## config.mk

```make
export PLATFORM = ihp-sg13g2
export DESIGN_NAME = logic_unit_seq
export DESIGN_NICKNAME = d
export VERILOG_FILES = /design/src/rtl/logic_unit_pkg.sv /design/src/rtl/logic_slice_op.sv /design/src/rtl/logic_unit_seq.sv
export SDC_FILE = /design/constraint.sdc
export NUM_CORES = 1
export LEC_CHECK = 0
export BUFFER_PORTS_ARGS = -buffer_cell sg13g2_buf_2
export CAP_MARGIN = 10
export CORE_ASPECT_RATIO = 0.5
export CORE_MARGIN = 18
export CORE_UTILIZATION = 40
export CTS_CLUSTER_SIZE = 5
export DETAILED_ROUTE_END_ITERATION = 16
export HOLD_SLACK_MARGIN = 0.15
export PLACE_DENSITY = 0.65
export SLEW_MARGIN = 30
export SYNTH_ARGS = -nofsm -noshare
export SYNTH_HDL_FRONTEND = slang
export SYNTH_HIERARCHICAL = 1
export SYNTH_SLANG_ARGS = --single-unit
```

## constraint.sdc

```tcl
create_clock -name clk -period 1.9 [get_ports clk]
set_input_delay 0.19 -clock clk [delete_from_list [all_inputs] [get_ports clk]]
set_output_delay 0.19 -clock clk [all_outputs]
set_load 0.01 [all_outputs]
```

## src/rtl/logic_unit_pkg.sv

```systemverilog
// Shared encodings for the sequential bitwise logic unit: opcode values and
// controller state encoding.
package logic_unit_pkg;

  localparam logic [2:0] OP_AND  = 3'b000;
  localparam logic [2:0] OP_OR   = 3'b001;
  localparam logic [2:0] OP_XOR  = 3'b010;
  localparam logic [2:0] OP_NOR  = 3'b011;
  localparam logic [2:0] OP_NAND = 3'b100;
  localparam logic [2:0] OP_XNOR = 3'b101;
  localparam logic [2:0] OP_ANDN = 3'b110;
  localparam logic [2:0] OP_PASS = 3'b111;

  typedef enum logic [1:0] {
    IDLE = 2'd0,
    RUN  = 2'd1,
    DONE = 2'd2
  } state_t;

endpackage

```

## src/rtl/logic_slice_op.sv

```systemverilog
// Combinational bitwise operator applied to one SLICE-bit operand slice.
module logic_slice_op
  import logic_unit_pkg::*;
#(
  parameter int SLICE = 8
) (
  input  logic [2:0]       op,
  input  logic [SLICE-1:0] a,
  input  logic [SLICE-1:0] b,
  output logic [SLICE-1:0] y
);

  always_comb begin
    y = a;
    case (op)
      OP_AND:  y = a & b;
      OP_OR:   y = a | b;
      OP_XOR:  y = a ^ b;
      OP_NOR:  y = ~(a | b);
      OP_NAND: y = ~(a & b);
      OP_XNOR: y = ~(a ^ b);
      OP_ANDN: y = a & ~b;
      OP_PASS: y = a;
      default: y = a;
    endcase
  end

endmodule

```

## src/rtl/logic_unit_seq.sv

```systemverilog
// Sequential multi-op logic unit: latches operands on start, evaluates one
// SLICE per cycle (LSB first), then publishes out/zero with a done pulse.
module logic_unit_seq
  import logic_unit_pkg::*;
#(
  parameter int WIDTH = 32,
  parameter int SLICE = 8
) (
  input  logic             clk,
  input  logic             reset,
  input  logic             start,
  input  logic [2:0]       op,
  input  logic [WIDTH-1:0] i0,
  input  logic [WIDTH-1:0] i1,
  output logic [WIDTH-1:0] out,
  output logic             zero,
  output logic             busy,
  output logic             done
);

  localparam int NSLICE = WIDTH / SLICE;
  localparam int CW     = (NSLICE > 1) ? $clog2(NSLICE) : 1;
  localparam logic [CW-1:0] LAST = CW'(NSLICE - 1);

  if ((SLICE < 1) || ((WIDTH % SLICE) != 0)) begin : g_bad_params
    $error("logic_unit_seq: WIDTH (%0d) must be a multiple of SLICE (%0d)", WIDTH, SLICE);
  end

  state_t                        state;
  logic [CW-1:0]                 cnt;
  logic [2:0]                    op_q;
  logic [NSLICE-1:0][SLICE-1:0]  a_q;
  logic [NSLICE-1:0][SLICE-1:0]  b_q;
  logic [NSLICE-1:0][SLICE-1:0]  work;
  logic [NSLICE-1:0][SLICE-1:0]  work_next;
  logic [SLICE-1:0]              a_sel;
  logic [SLICE-1:0]              b_sel;
  logic [SLICE-1:0]              res;
  logic                          last;

  // With a single slice the counter never indexes, so select slice 0 directly.
  if (NSLICE == 1) begin : g_one_slice
    assign a_sel = a_q[0];
    assign b_sel = b_q[0];
    always_comb begin
      work_next    = work;
      work_next[0] = res;
    end
  end else begin : g_multi_slice
    assign a_sel = a_q[cnt];
    assign b_sel = b_q[cnt];
    always_comb begin
      work_next      = work;
      work_next[cnt] = res;
    end
  end

  logic_slice_op #(.SLICE(SLICE)) u_slice_op (
    .op (op_q),
    .a  (a_sel),
    .b  (b_sel),
    .y  (res)
  );

  assign last = (cnt == LAST);
  assign busy = (state == RUN);
  assign done = (state == DONE);

  always_ff @(posedge clk) begin
    if (reset) begin
      state <= IDLE;
      cnt   <= '0;
      op_q  <= OP_AND;
      a_q   <= '0;
      b_q   <= '0;
      work  <= '0;
      out   <= '0;
      zero  <= 1'b0;
    end else begin
      case (state)
        // DONE accepts a new request exactly like IDLE, giving back-to-back issue.
        IDLE, DONE: begin
          if (start) begin
            a_q   <= i0;
            b_q   <= i1;
            op_q  <= op;
            cnt   <= '0;
            state <= RUN;
          end else begin
            state <= IDLE;
          end
        end
        RUN: begin
          work <= work_next;
          cnt  <= cnt + CW'(1);
          if (last) begin
            out   <= work_next;
            zero  <= (work_next == '0);
            cnt   <= '0;
            state <= DONE;
          end
        end
        default: state <= IDLE;
      endcase
    end
  end

endmodule

```

---- Word-level counts from Yosys, hierarchy flattened ----
Cells that the tools add are included.
operators by class
  add/subtract/negate cells ............... 1
  magnitude comparators ................... 2
  eq/ne operators ......................... 12
  muxes and demuxes ....................... 14
  bitwise gates (word level) .............. 8
  reductions and logical operators ........ 9
operator list
  operator                                              count
  one-hot mux 8 bit (8 select lines)                    1
  binary-select mux 8 bit (select 2 bit)                2
  bitwise mux 32 bit                                    1
  logical NOT 32 bit                                    1
  inverter 8 bit                                        4
  2-to-1 mux 8 bit                                      3
  AND 8 bit                                             2
  demux 8 bit (select 2 bit)                            1
  equality test 3 bit (second input constant)           4
  OR 8 bit                                              1
  one-hot mux 2 bit (2 select lines)                    2
  XOR 8 bit                                             1
  equality test 3 x 2 -> 1 bit (second input constant)  2
  2-to-1 mux 2 bit                                      3
  AND reduction 2 bit                                   3
  equality test 2 bit (second input constant)           2
  equality test 3 x 1 -> 1 bit (second input constant)  1
  logical NOT 3 bit                                     1
  < comparator 2 x 3 -> 1 bit (second input constant)   1
  adder 2 x 1 -> 2 bit (second input constant)          1
  equality test 2 x 1 -> 1 bit (second input constant)  1
  >= comparator 2 x 1 -> 1 bit (second input constant)  1
  logical NOT 2 bit                                     1
  != test 2 x 1 -> 1 bit (second input constant)        1
  other kinds (5)                                       5
word-level totals
  bits in registers ....................... 136
  output and inout port bits .............. 35
  logic and storage cells ................. 63

---- Longest topological paths before layout ----
Gate-level depths: netlist of the first run.
  depth after elaboration ................. 7
  mapped depth ............................ 15

---- By module ----
Netlist of the first run, hierarchy kept.
by module, submodules not included
  module          times used  cells each  area each (sq um)
  logic_unit_seq  1           667         11717.4
  logic_slice_op  1           117         1418.9

---- Least setup slack after synthesis of the first run ----
No wires, ideal clock.
  kind .................................... register to register
  start point ............................. register cnt[0]
  end point ............................... register zero
  library setup time ...................... 0.127 ns
  arrival time ............................ 1.820 ns
  data required time ...................... 1.773 ns
  path slack .............................. -0.048 ns
  cell stages (with the launch flop) ...... 16
  buffers on the path ..................... 5
  clock period less this slack ............ 1.948 ns
  cell sequence ........................... dfrbpq_1 -> buf_16 -> buf_16 -> buf_4 -> buf_8 -> mux4_1 -> xnor2_1 -> a221oi_1 -> nor2_1 -> nor4_2 -> buf_4 -> nor4_1 -> nand2_1 -> o21ai_1 -> nand4_1 -> o21ai_1
on the way
  word-level cells in the longest chain between the ends .. 7
  elaborated cells between the ends (all ways) .. 22
  classes of those cells .................. 2 x order compare; 1 x eq/ne; 8 x mux; 8 x bitwise; 3 x reduce/logical
RTL lines
  what                                      RTL line              text
  from (decl)                               logic_unit_seq.sv:30  logic [CW-1:0] cnt;
  from (signal assigned)                    logic_unit_seq.sv:95  cnt <= cnt + CW'(1);
  binary-select mux 8 bit (select 2 bit) *  logic_unit_seq.sv:51  assign b_sel = b_q[cnt];
  2-to-1 mux 8 bit (implied by the code) *  logic_unit_seq.sv:51
  net b_sel[2]                              logic_unit_seq.sv:37  logic [SLICE-1:0] b_sel;
  inverter 8 bit (tied with other cells)    logic_slice_op.sv:22  OP_ANDN: y = a & ~b;
  AND 8 bit (tied with other cells)         logic_slice_op.sv:22
  one-hot mux 8 bit (8 select lines) *      logic_slice_op.sv:15  case (op)
  net res[2]                                logic_unit_seq.sv:38  logic [SLICE-1:0] res;
  bitwise mux 32 bit *                      logic_unit_seq.sv:54  work_next[cnt] = res;
  logical NOT 32 bit *                      logic_unit_seq.sv:98  zero <= (work_next == '0);
  to (signal assigned)                      logic_unit_seq.sv:98
  to (decl)                                 logic_unit_seq.sv:16  output logic zero,
Mark *: on every way through the listed nets, which the timed path passes. The rest lies on a longest branch. The select of a mux whose other input is x is not followed.
A chain may end at the register's enable or synchronous reset.

---- Worst setup path after layout of the first run ----
  start point ............................. register cnt[1]
  end point ............................... register zero
The elaborated chain is that of the path after synthesis.

==> results_dict.tcl, run 1 <==
set metrics [dict create \
    crit_family "simple AND/OR/NAND/NOR gates" \
    die_area_um2 47980 \
    wl_metal2_mm 16.33 \
    r2r_cells 11 \
    fanout_violations 1 \
    path_cells "buf_2 > mux4_1 > buf_1 > a21oi_1 > nor3_1 > nor4_2 > nor4_1 > nand2_1 > o21ai_1 > nand4_1 > o21ai_1" \
    grt_max_degree 17 \
    grt_overflow 0 \
    start_kind "flop" \
    syn2layout_area_growth_pct 36.06 \
    clk_pin_slew_ns 0.02 \
    ys_ff_latch 136 \
    crit_path_end_kind "flop" \
    critPathKind "flop to flop" \
    path_depth 11 \
    die_h_um 164.1 \
    cts_tree "done" \
    cts-buffers-inserted 49 \
    irDropWorstVdd_mv 9.688 \
    layout_commonest_cell "nand2_1" \
    tightestPinTransition_ns 0.3338 \
    start_util 0.4116 \
    syn_inst 784 \
    grt_pass1_vias 6674 \
    outcome "finished, violations left" \
    ys_seq_area_frac 0.5072 \
    antenna_found_initial 0 \
    r2r_start "cnt[1]" \
    port-buffer-count 104 \
    min_path_type "primary input to flop" \
    place_hpwl_mm 20.24 \
    regToRegSetupSlack_ns 0.04 \
    critPathMaxStageDelay_ns 0.27 \
    worst_slack_ns 0.03838 \
    wl_per_cell_um 23.21 \
    avgSynthCellArea_um2 16.76 \
    crit_required_ns 2.14 \
    grt_first_pass_wirelength_mm 43.80 \
    relSlewSlack 0.8669 \
    route.detailed.drc 0 \
    cts_root_buf "buf_8" \
    cpMaxStageDelayCell "dfrbpq_1" \
    nFillCells 1701 \
    num_vias 6578 \
    startpoint "cnt[1]" \
    drv_slew 0 \
    ant_nets 0 \
    synth.distinct_cells 36 \
    final_cell_mix "nand2_1 (246), a21oi_1 (143), tiehi (136)" \
    setup_violations 0 \
    skew_ns 0.006414 \
    leakage_nw 999.5 \
    hold_violations 0 \
    timing.rr.end "zero" \
    insertion_delay_ns 0.36 \
    synthesis.area_um2 13140 \
    cts_sinks 136 \
    max-cap-violations 0 \
    place_congestion 0.4951 \
    detailroute.wirelength.metal3_mm 10.49 \
    crit_path_end "zero" \
    drt-initial-drc-count 293 \
    power.density_nw_per_um2 463.6 \
    grt_usage 0.07670 \
    crit_buf_inv 2 \
    final_layout_size_suffix_gt1_frac 0.1731 \
    tap_cells 0 \
    die_w_um 292.3 \
    min_period_ns 1.862 \
    io_pins 105 \
    cts_buffer_depth 3 \
    rsz0062_at_grt "true" \
    nets 1260 \
    antennaDiodeCount 0 \
    fmax_ghz 0.5372 \
    wl_metal4_um 925 \
    period_share 0.9798 \
    core_um2 31910 \
    rows 33 \
    cts_max_level 5 \
    crit_fanout 6 \
    drt-total-wl_mm 27.76 \
    cp.arrival_ns 2.10 \
    dpl_cell_area_um2 15020 \
    dp_slack_ns 0.03735 \
    firstDrtPassIters 4 \
    design_area_um2 17870 \
    via_per_inst 5.500 \
    violations "fanout limit" \
    yosys_warnings 4 \
    crit_top_cell "o21ai_1" \
]
-- cell families after synthesis --
family / Yosys count / synth area share
simple gates: 379 / 0.2421
compound gates: 170 / 0.1246
flops: 136 / 0.5072
buf+inv: 70 / 0.06478
mux: 20 / 0.05193
xor+xnor: 8 / 0.008840
other cells: 1 / 0.0005525
-- layout make-up --
cell class	count	area, um2	share of cell area
inverter	3	18.14	0.001015
tie	136	987.0	0.05522
multi-input combinational	577	5626	0.3148
clock buffer	49	1504	0.08415
sequential	136	6664	0.3729
clock inverter	8	43.55	0.002436
timing repair buffer	287	3030	0.1695
-- sequential cells by signal, summed over array words and instances, names as in the netlist --
name	cells
out	32
op_q	3
state	2
a_q	32
cnt	2
b_q	32
work	32
zero	1
-- per-layer routing --
layer	global-route usage	share of wire	up-vias
Metal4	0.0009257	0.033	2
Metal2	0.2140	0.59	2942
Metal1	-	-	3459
Metal3	0.1054	0.38	175
Metal5	0	0.00047	-
-- where the power goes --
part           internal [mW]  switching [mW]
Sequential              4.00          0.0461
Combinational          0.337           0.357
Clock                   2.50            1.05
Total                   6.84            1.45
-- synthesized netlist by cell type, drive strengths merged --
library cell | instances | area [um2]
a221oi | 8 | 116.1
mux4 | 16 | 609.6
or2 | 2 | 18.14
nor2b | 2 | 18.14
or3 | 2 | 25.40
dfrbpq | 136 | 6662
nand3b | 1 | 12.70
nor3 | 25 | 299.4
inv | 3 | 18.14
xnor2 | 8 | 116.1
nand4 | 1 | 10.89
tiehi | 1 | 7.258
or4 | 2 | 29.03
nand2 | 248 | 1804
nand2b | 21 | 196.0
a21o | 2 | 25.40
o21ai | 9 | 81.65
mux2 | 4 | 72.58
and2 | 2 | 18.14
nor4 | 16 | 272.2
a21oi | 151 | 1413
buf | 67 | 832.8
nor2 | 46 | 348.4
and3 | 8 | 101.6
nand3 | 3 | 27.22
-- how the worst min path moves through the flow --
stage / to / slack, ns / depth (start not counted) / startpoint
floorplan: a_q[10] / 0.28 / 2 / a_q[10]
CTS: b_q[23] / 0.22 / 4 / start
global route: a_q[31] / 0.27 / 4 / start
detailed placement: out[1] / 0.29 / 2 / out[1]
global placement: b_q[30] / 0.29 / 2 / b_q[30]
finish: a_q[31] / 0.24 / 4 / start
-- through the flow --
step	util	TNS, ns	hold WS [ns]	cells	total power, mW
after global routing	0.5601	-0.05371	0.2662	1196	8.540
after CTS	0.5564	0	0.2196	1185	8.302
after floorplan	-	0	0.2772	919	4.502
final	0.5601	0	0.2379	1196	8.286
after detailed placement	0.4705	0	0.2909	1055	4.642
after global placement	0.4705	0	0.2857	1055	4.625
-- worst reg2reg max path, stage delays in order (launching register included) --
cell and delay [ns]:
dfrbpq_1 0.27, buf_2 0.18, mux4_1 0.18, buf_1 0.11, a21oi_1 0.07, nor3_1 0.14
nor4_2 0.12, nor4_1 0.16, nand2_1 0.13, o21ai_1 0.14, nand4_1 0.13, o21ai_1 0.10
-- timing repair --
item / in CTS / in global routing
setup endpoints to repair: 0 / 11
setup buffers: 0 / 12
resized for setup: 0 / 7
hold endpoints to repair: 73 / 0
hold buffers: 73 / 0
(Power assumes the default switching activity.)
==> inputs of run 2 (changes only) <==
PLACE_DENSITY = 0.73   (was 0.65)
REMOVE_ABC_BUFFERS = 1   (was not set)
==> run 2 against run 1 <==
Against the previous run: the run ends with fanout limit, setup timing unresolved; flip-flop and latch count did not move; utilization shrank 0.20 points; wire length up 5.3%; largest cell class unchanged.
==> results_dict.tcl, run 2 (synthesized netlist as in run 1, its figures left out) <==
set metrics [dict create \
    final_layout_size_suffix_gt1_frac 0.1735 \
    post-route-util 0.5580 \
    place_congestion 0.4671 \
    timing.rr.end "zero" \
    antenna_found_initial 0 \
    setup_violations 1 \
    max-cap-violations 0 \
    leakage_nw 1007 \
    grt_first_pass_wirelength_mm 45.66 \
    cpMaxStageDelayCell "mux4_1" \
    die_h_um 164.1 \
    critPathMaxStageDelay_ns 0.27 \
    drt-total-wl_mm 29.22 \
    min_period_ns 1.909 \
    crit_top_cell "buf_8" \
    outcome "finished, violations left" \
    irDropWorstVdd_mv 4.730 \
    drv_slew 0 \
    cts-buffers-inserted 49 \
    min_to "b_q[29]" \
    rsz0062_at_grt "true" \
    fanout_violations 1 \
    io_pins 105 \
    port-buffer-count 104 \
    ant_nets 0 \
    fmax_ghz 0.5238 \
    firstDrtPassIters 4 \
    p_total_mw 8.324 \
    min_from "start" \
    cp.arrival_ns 2.15 \
    grt_max_degree 17 \
    power.density_nw_per_um2 467.4 \
    relSlewSlack 0.8217 \
    rows 33 \
    regToRegSetupSlack_ns -0.009 \
    tightestPinTransition_ns 0.4471 \
    syn2layout_area_growth_pct 35.57 \
    grt_overflow 0 \
    crit_family "simple AND/OR/NAND/NOR gates" \
    route.detailed.drc 0 \
    timing.setup.tns_ns -0.008986 \
    via_per_inst 5.602 \
    nFillCells 1697 \
    crit_required_ns 2.14 \
    grt_pass1_vias 6912 \
    wl_metal2_mm 16.94 \
    grt_usage 0.08064 \
    violations "fanout limit, setup timing" \
    clk_pin_slew_ns 0.02 \
    nets 1251 \
    cts_max_level 5 \
    r2r_cells 14 \
    r2r_start "cnt[0]" \
    detailroute.wirelength.metal3_mm 10.89 \
    num_vias 6649 \
    hold_violations 0 \
    final_cell_mix "nand2_1 (246), a21oi_1 (143), tiehi (136)" \
    die_w_um 292.3 \
    regArea_um2 6664 \
    place_hpwl_mm 20.35 \
    start_util 0.4116 \
    tap_cells 0 \
    drt-initial-drc-count 353 \
    layout_commonest_cell "nand2_1" \
    wl_metal4_mm 1.388 \
    period_share 1.005 \
    critPathKind "flop to flop" \
    worst_slack_ns -0.008986 \
    crit_path_end_kind "flop" \
    holdPathStages 4 \
    insertion_delay_ns 0.37 \
    crit_buf_inv 4 \
    antennaDiodeCount 0 \
    start_kind "flop" \
    cts_root_buf "buf_8" \
    skew_ns 0.004601 \
    multi_input_area_um2 5637 \
    wl_per_cell_um 24.62 \
    cts_sinks 136 \
    die_area_um2 47980 \
    cts_tree "done" \
    crit_fanout 5 \
    core_um2 31910 \
    cts_buffer_depth 3 \
    min_path_type "primary input to flop" \
    path_cells "buf_8 > mux4_1 > buf_1 > xnor2_1 > a221oi_1 > nor2_1 > nor4_2 > buf_8 > buf_8 > nor4_2 > nand2_2 > o21ai_1 > nand4_1 > o21ai_1" \
]
-- run 2: cell count changes in the layout (fill, tap and decap cells not counted) --
cell and delta:
buf_1 -2, buf_2 -4, buf_4 -1, buf_8 +3, dlygate4sd3_1 -5, nor4_1 -1, nor4_2 +1
-- run 2: final cells by class --
cell class | instances | area share
Tie cell | 136 | 0.05543
Sequential cell | 136 | 0.3742
Timing Repair Buffer | 278 | 0.1659
Clock buffer | 49 | 0.08446
Clock inverter | 8 | 0.002445
Multi-Input combinational cell | 577 | 0.3166
Inverter | 3 | 0.001019
-- run 2: power breakdown --
group	switching [mW]	internal, mW
Sequential	0.0417	4.00
Combinational	0.373	0.341
Clock	1.07	2.50
Total	1.48	6.84
-- run 2: metal layers --
| metal | track usage | share of wire | vias to the layer above |
|---|---|---|---|
| Metal4 | 0.004999 | 0.048 | 0 |
| Metal1 | - | - | 3450 |
| Metal5 | 0 | 0 | - |
| Metal3 | 0.1090 | 0.37 | 204 |
| Metal2 | 0.2235 | 0.58 | 2995 |
-- run 2: per-stage QoR --
stage                     std cells  area [um2]  hold WS (ns)  setup WS (ns)
after global routing           1187       17810        0.1822        -0.1164
after detailed placement       1048       14950        0.2900        0.01035
final                          1187       17810        0.1665      -0.008986
after floorplan                 852       13280        0.2427        -0.4012
after CTS                      1176       17640        0.1562        0.02514
after global placement         1048       14950        0.2883        0.09638
-- run 2: worst max-delay path by stage --
stage | start | end | cells after the start
floorplan | cnt[0] | zero | 10
global placement | cnt[0] | zero | 11
detailed placement | cnt[0] | zero | 11
CTS | cnt[0] | zero | 11
global route | cnt[0] | zero | 13
finish | cnt[0] | zero | 14
-- run 2: timing repair --
action,4_1_cts,5_1_grt
cloned,0,0
pin swaps,4,13
hold buffers,68,0
setup endpoints to repair,1,6
endpoints found under the hold margin,69,0
setup buffers,4,11
resized for setup,3,9
-- run 2: worst reg2reg max path, stage delays in order (launching register included) --
cell and delay (ns):
dfrbpq_2 0.22, buf_8 0.11, mux4_1 0.27, buf_1 0.10
xnor2_1 0.08, a221oi_1 0.10, nor2_1 0.14, nor4_2 0.07
buf_8 0.10, buf_8 0.07, nor4_2 0.12, nand2_2 0.08
o21ai_1 0.09, nand4_1 0.12, o21ai_1 0.09
==> inputs of run 3 (changes only) <==
RECOVER_POWER = 100   (was not set)
==> run 3 against run 2 <==
Against the previous run: the run still ends with fanout limit, setup timing unresolved; non-clock buffer count unchanged; via count rose by 0.54%; maximum frequency hardly changed; count of clock-buffer cells in the layout unchanged; critical path type unchanged.
==> results_dict.tcl, run 3 (synthesized netlist as in run 1, its figures left out) <==
set metrics [dict create \
    critPathMaxStageDelay_ns 0.27 \
    clk_pin_slew_ns 0.02 \
    leakage_nw 1006 \
    start_kind "flop" \
    via_per_inst 5.632 \
    drv_slew 0 \
    grt_pass1_vias 6912 \
    crit_top_cell "buf_8" \
    r2r_start "cnt[0]" \
    port-buffer-count 104 \
    die_w_um 292.3 \
    antennaDiodeCount 0 \
    period_share 1.005 \
    cts-buffers-inserted 49 \
    grt_usage 0.08064 \
    drt-total-wl_mm 29.18 \
    core_um2 31910 \
    wl_metal2_mm 16.81 \
    num_vias 6685 \
    p_clk_frac 0.430 \
    place_hpwl_mm 20.35 \
    die_area_um2 47980 \
    path_cells "buf_8 > mux4_1 > buf_1 > xnor2_1 > a221oi_1 > nor2_1 > nor4_2 > buf_8 > buf_8 > nor4_2 > nand2_2 > o21ai_1 > nand4_1 > o21ai_1" \
    nFillCells 1718 \
    relSlewSlack 0.8203 \
    p_sw_frac 0.1783 \
    grt_first_pass_wirelength_mm 45.66 \
    wl_metal4_mm 1.492 \
    fmax_ghz 0.5237 \
    nets 1251 \
    crit_buf_inv 4 \
    crit_path_end_kind "flop" \
    place_congestion 0.4671 \
    timing.setup.tns_ns -0.009504 \
    max-cap-violations 0 \
    rsz0062_at_grt "true" \
    cts_tree "done" \
    final_layout_size_suffix_gt1_frac 0.1407 \
    ant_nets 0 \
    tap_cells 0 \
    cts_root_buf "buf_8" \
    wl_per_cell_um 24.58 \
    min_period_ns 1.910 \
    final_cell_mix "nand2_1 (246), a21oi_1 (143), tiehi (136)" \
    crit_fanout 5 \
    cts_sinks 136 \
    cpMaxStageDelayCell "mux4_1" \
    hold_violations 0 \
    route.detailed.drc 0 \
    setup_violations 1 \
    insertion_delay_ns 0.37 \
    skew_ns 0.005168 \
    p_sw_mw 1.485 \
    fanout_violations 1 \
    crit_family "simple AND/OR/NAND/NOR gates" \
    antenna_found_initial 0 \
    firstDrtPassIters 4 \
    cp.arrival_ns 2.15 \
    sequentialPowerShare 0.485 \
    cts_max_level 5 \
    p_total_mw 8.327 \
    tightestPinTransition_ns 0.4506 \
    irDropWorstVdd_mv 4.722 \
    io_pins 105 \
    grt_overflow 0 \
    violations "fanout limit, setup timing" \
    layout_commonest_cell "nand2_1" \
    crit_required_ns 2.14 \
    intPower_mw 6.841 \
    critPathKind "flop to flop" \
    die_h_um 164.1 \
    min_from "start" \
    rows 33 \
    outcome "finished, violations left" \
    cts_buffer_depth 3 \
    pwr-share-comb 0.086 \
    drt-initial-drc-count 374 \
    startpoint "cnt[0]" \
    syn2layout_area_growth_pct 34.86 \
    worst_slack_ns -0.009504 \
    start_util 0.4116 \
    grt_max_degree 17 \
    power.density_nw_per_um2 470.0 \
    detailroute.wirelength.metal3_mm 10.88 \
    min_path_type "primary input to flop" \
    dp_slack_ns 0.01035 \
]
-- run 3: cell count changes in the layout (fill, tap and decap cells not counted) --
| cell | previous run | this run |
|---|---|---|
| nor2_1 | 42 | 43 |
| buf_4 | 3 | 2 |
| buf_2 | 110 | 74 |
| nor2_2 | 4 | 3 |
| buf_8 | 39 | 38 |
| buf_1 | 91 | 129 |
-- run 3: through the flow --
stage,cells,util,area (um2),hold slack [ns]
finish,1187,0.5551,17720,0.1665
global route,1187,0.5551,17720,0.1822
global placement,1048,0.4683,14950,0.2883
detailed placement,1048,0.4683,14950,0.2900
floorplan,852,-,13280,0.2427
CTS,1176,0.5528,17640,0.1562
-- run 3: area by class of cell --
type | count | area [um2] | share of cell area
multi-input combinational | 577 | 5634 | 0.3180
sequential | 136 | 6664 | 0.3762
tie | 136 | 987.0 | 0.05571
timing repair buffer | 278 | 2865 | 0.1617
clock inverter | 8 | 43.55 | 0.002458
clock buffer | 49 | 1504 | 0.08490
inverter | 3 | 18.14 | 0.001024
-- run 3: path summary, 6_finish.rpt --
kind              to  slack (ns)  depth (start not counted)
max reg2reg     zero       -0.01                         14
max             zero       -0.01                         14
min          b_q[29]        0.17                          4
min reg2reg  out[14]        0.29                          2
-- run 3: layer usage --
layer / GRT usage / share of wire
Metal3: 0.1090 / 0.37
Metal4: 0.004999 / 0.051
Metal2: 0.2235 / 0.58
Metal5: 0 / 0
-- run 3: repair_timing --
action	4_1_cts	5_1_grt
setup buffers	4	11
endpoints found under the setup margin	1	6
pin swaps	4	13
resized for setup	3	9
endpoints found under the hold margin	69	0
hold buffers	68	0
gates cloned	0	0
-- run 3: power by group through the flow --
stage,Clock (mW),Combinational (mW),Sequential (mW)
final,3.58,0.713,4.04
after global routing,3.75,0.776,4.04
after CTS,3.58,0.662,4.04
after detailed placement,0,0.567,4.07
after global placement,0,0.545,4.07
after floorplan,0,0.354,4.07
-- run 3: tightest hold or removal path: stages --
cell	delay [ns]
buf_2	0.06
nand2b_1	0.12
nand2_1	0.07
a21oi_1	0.05
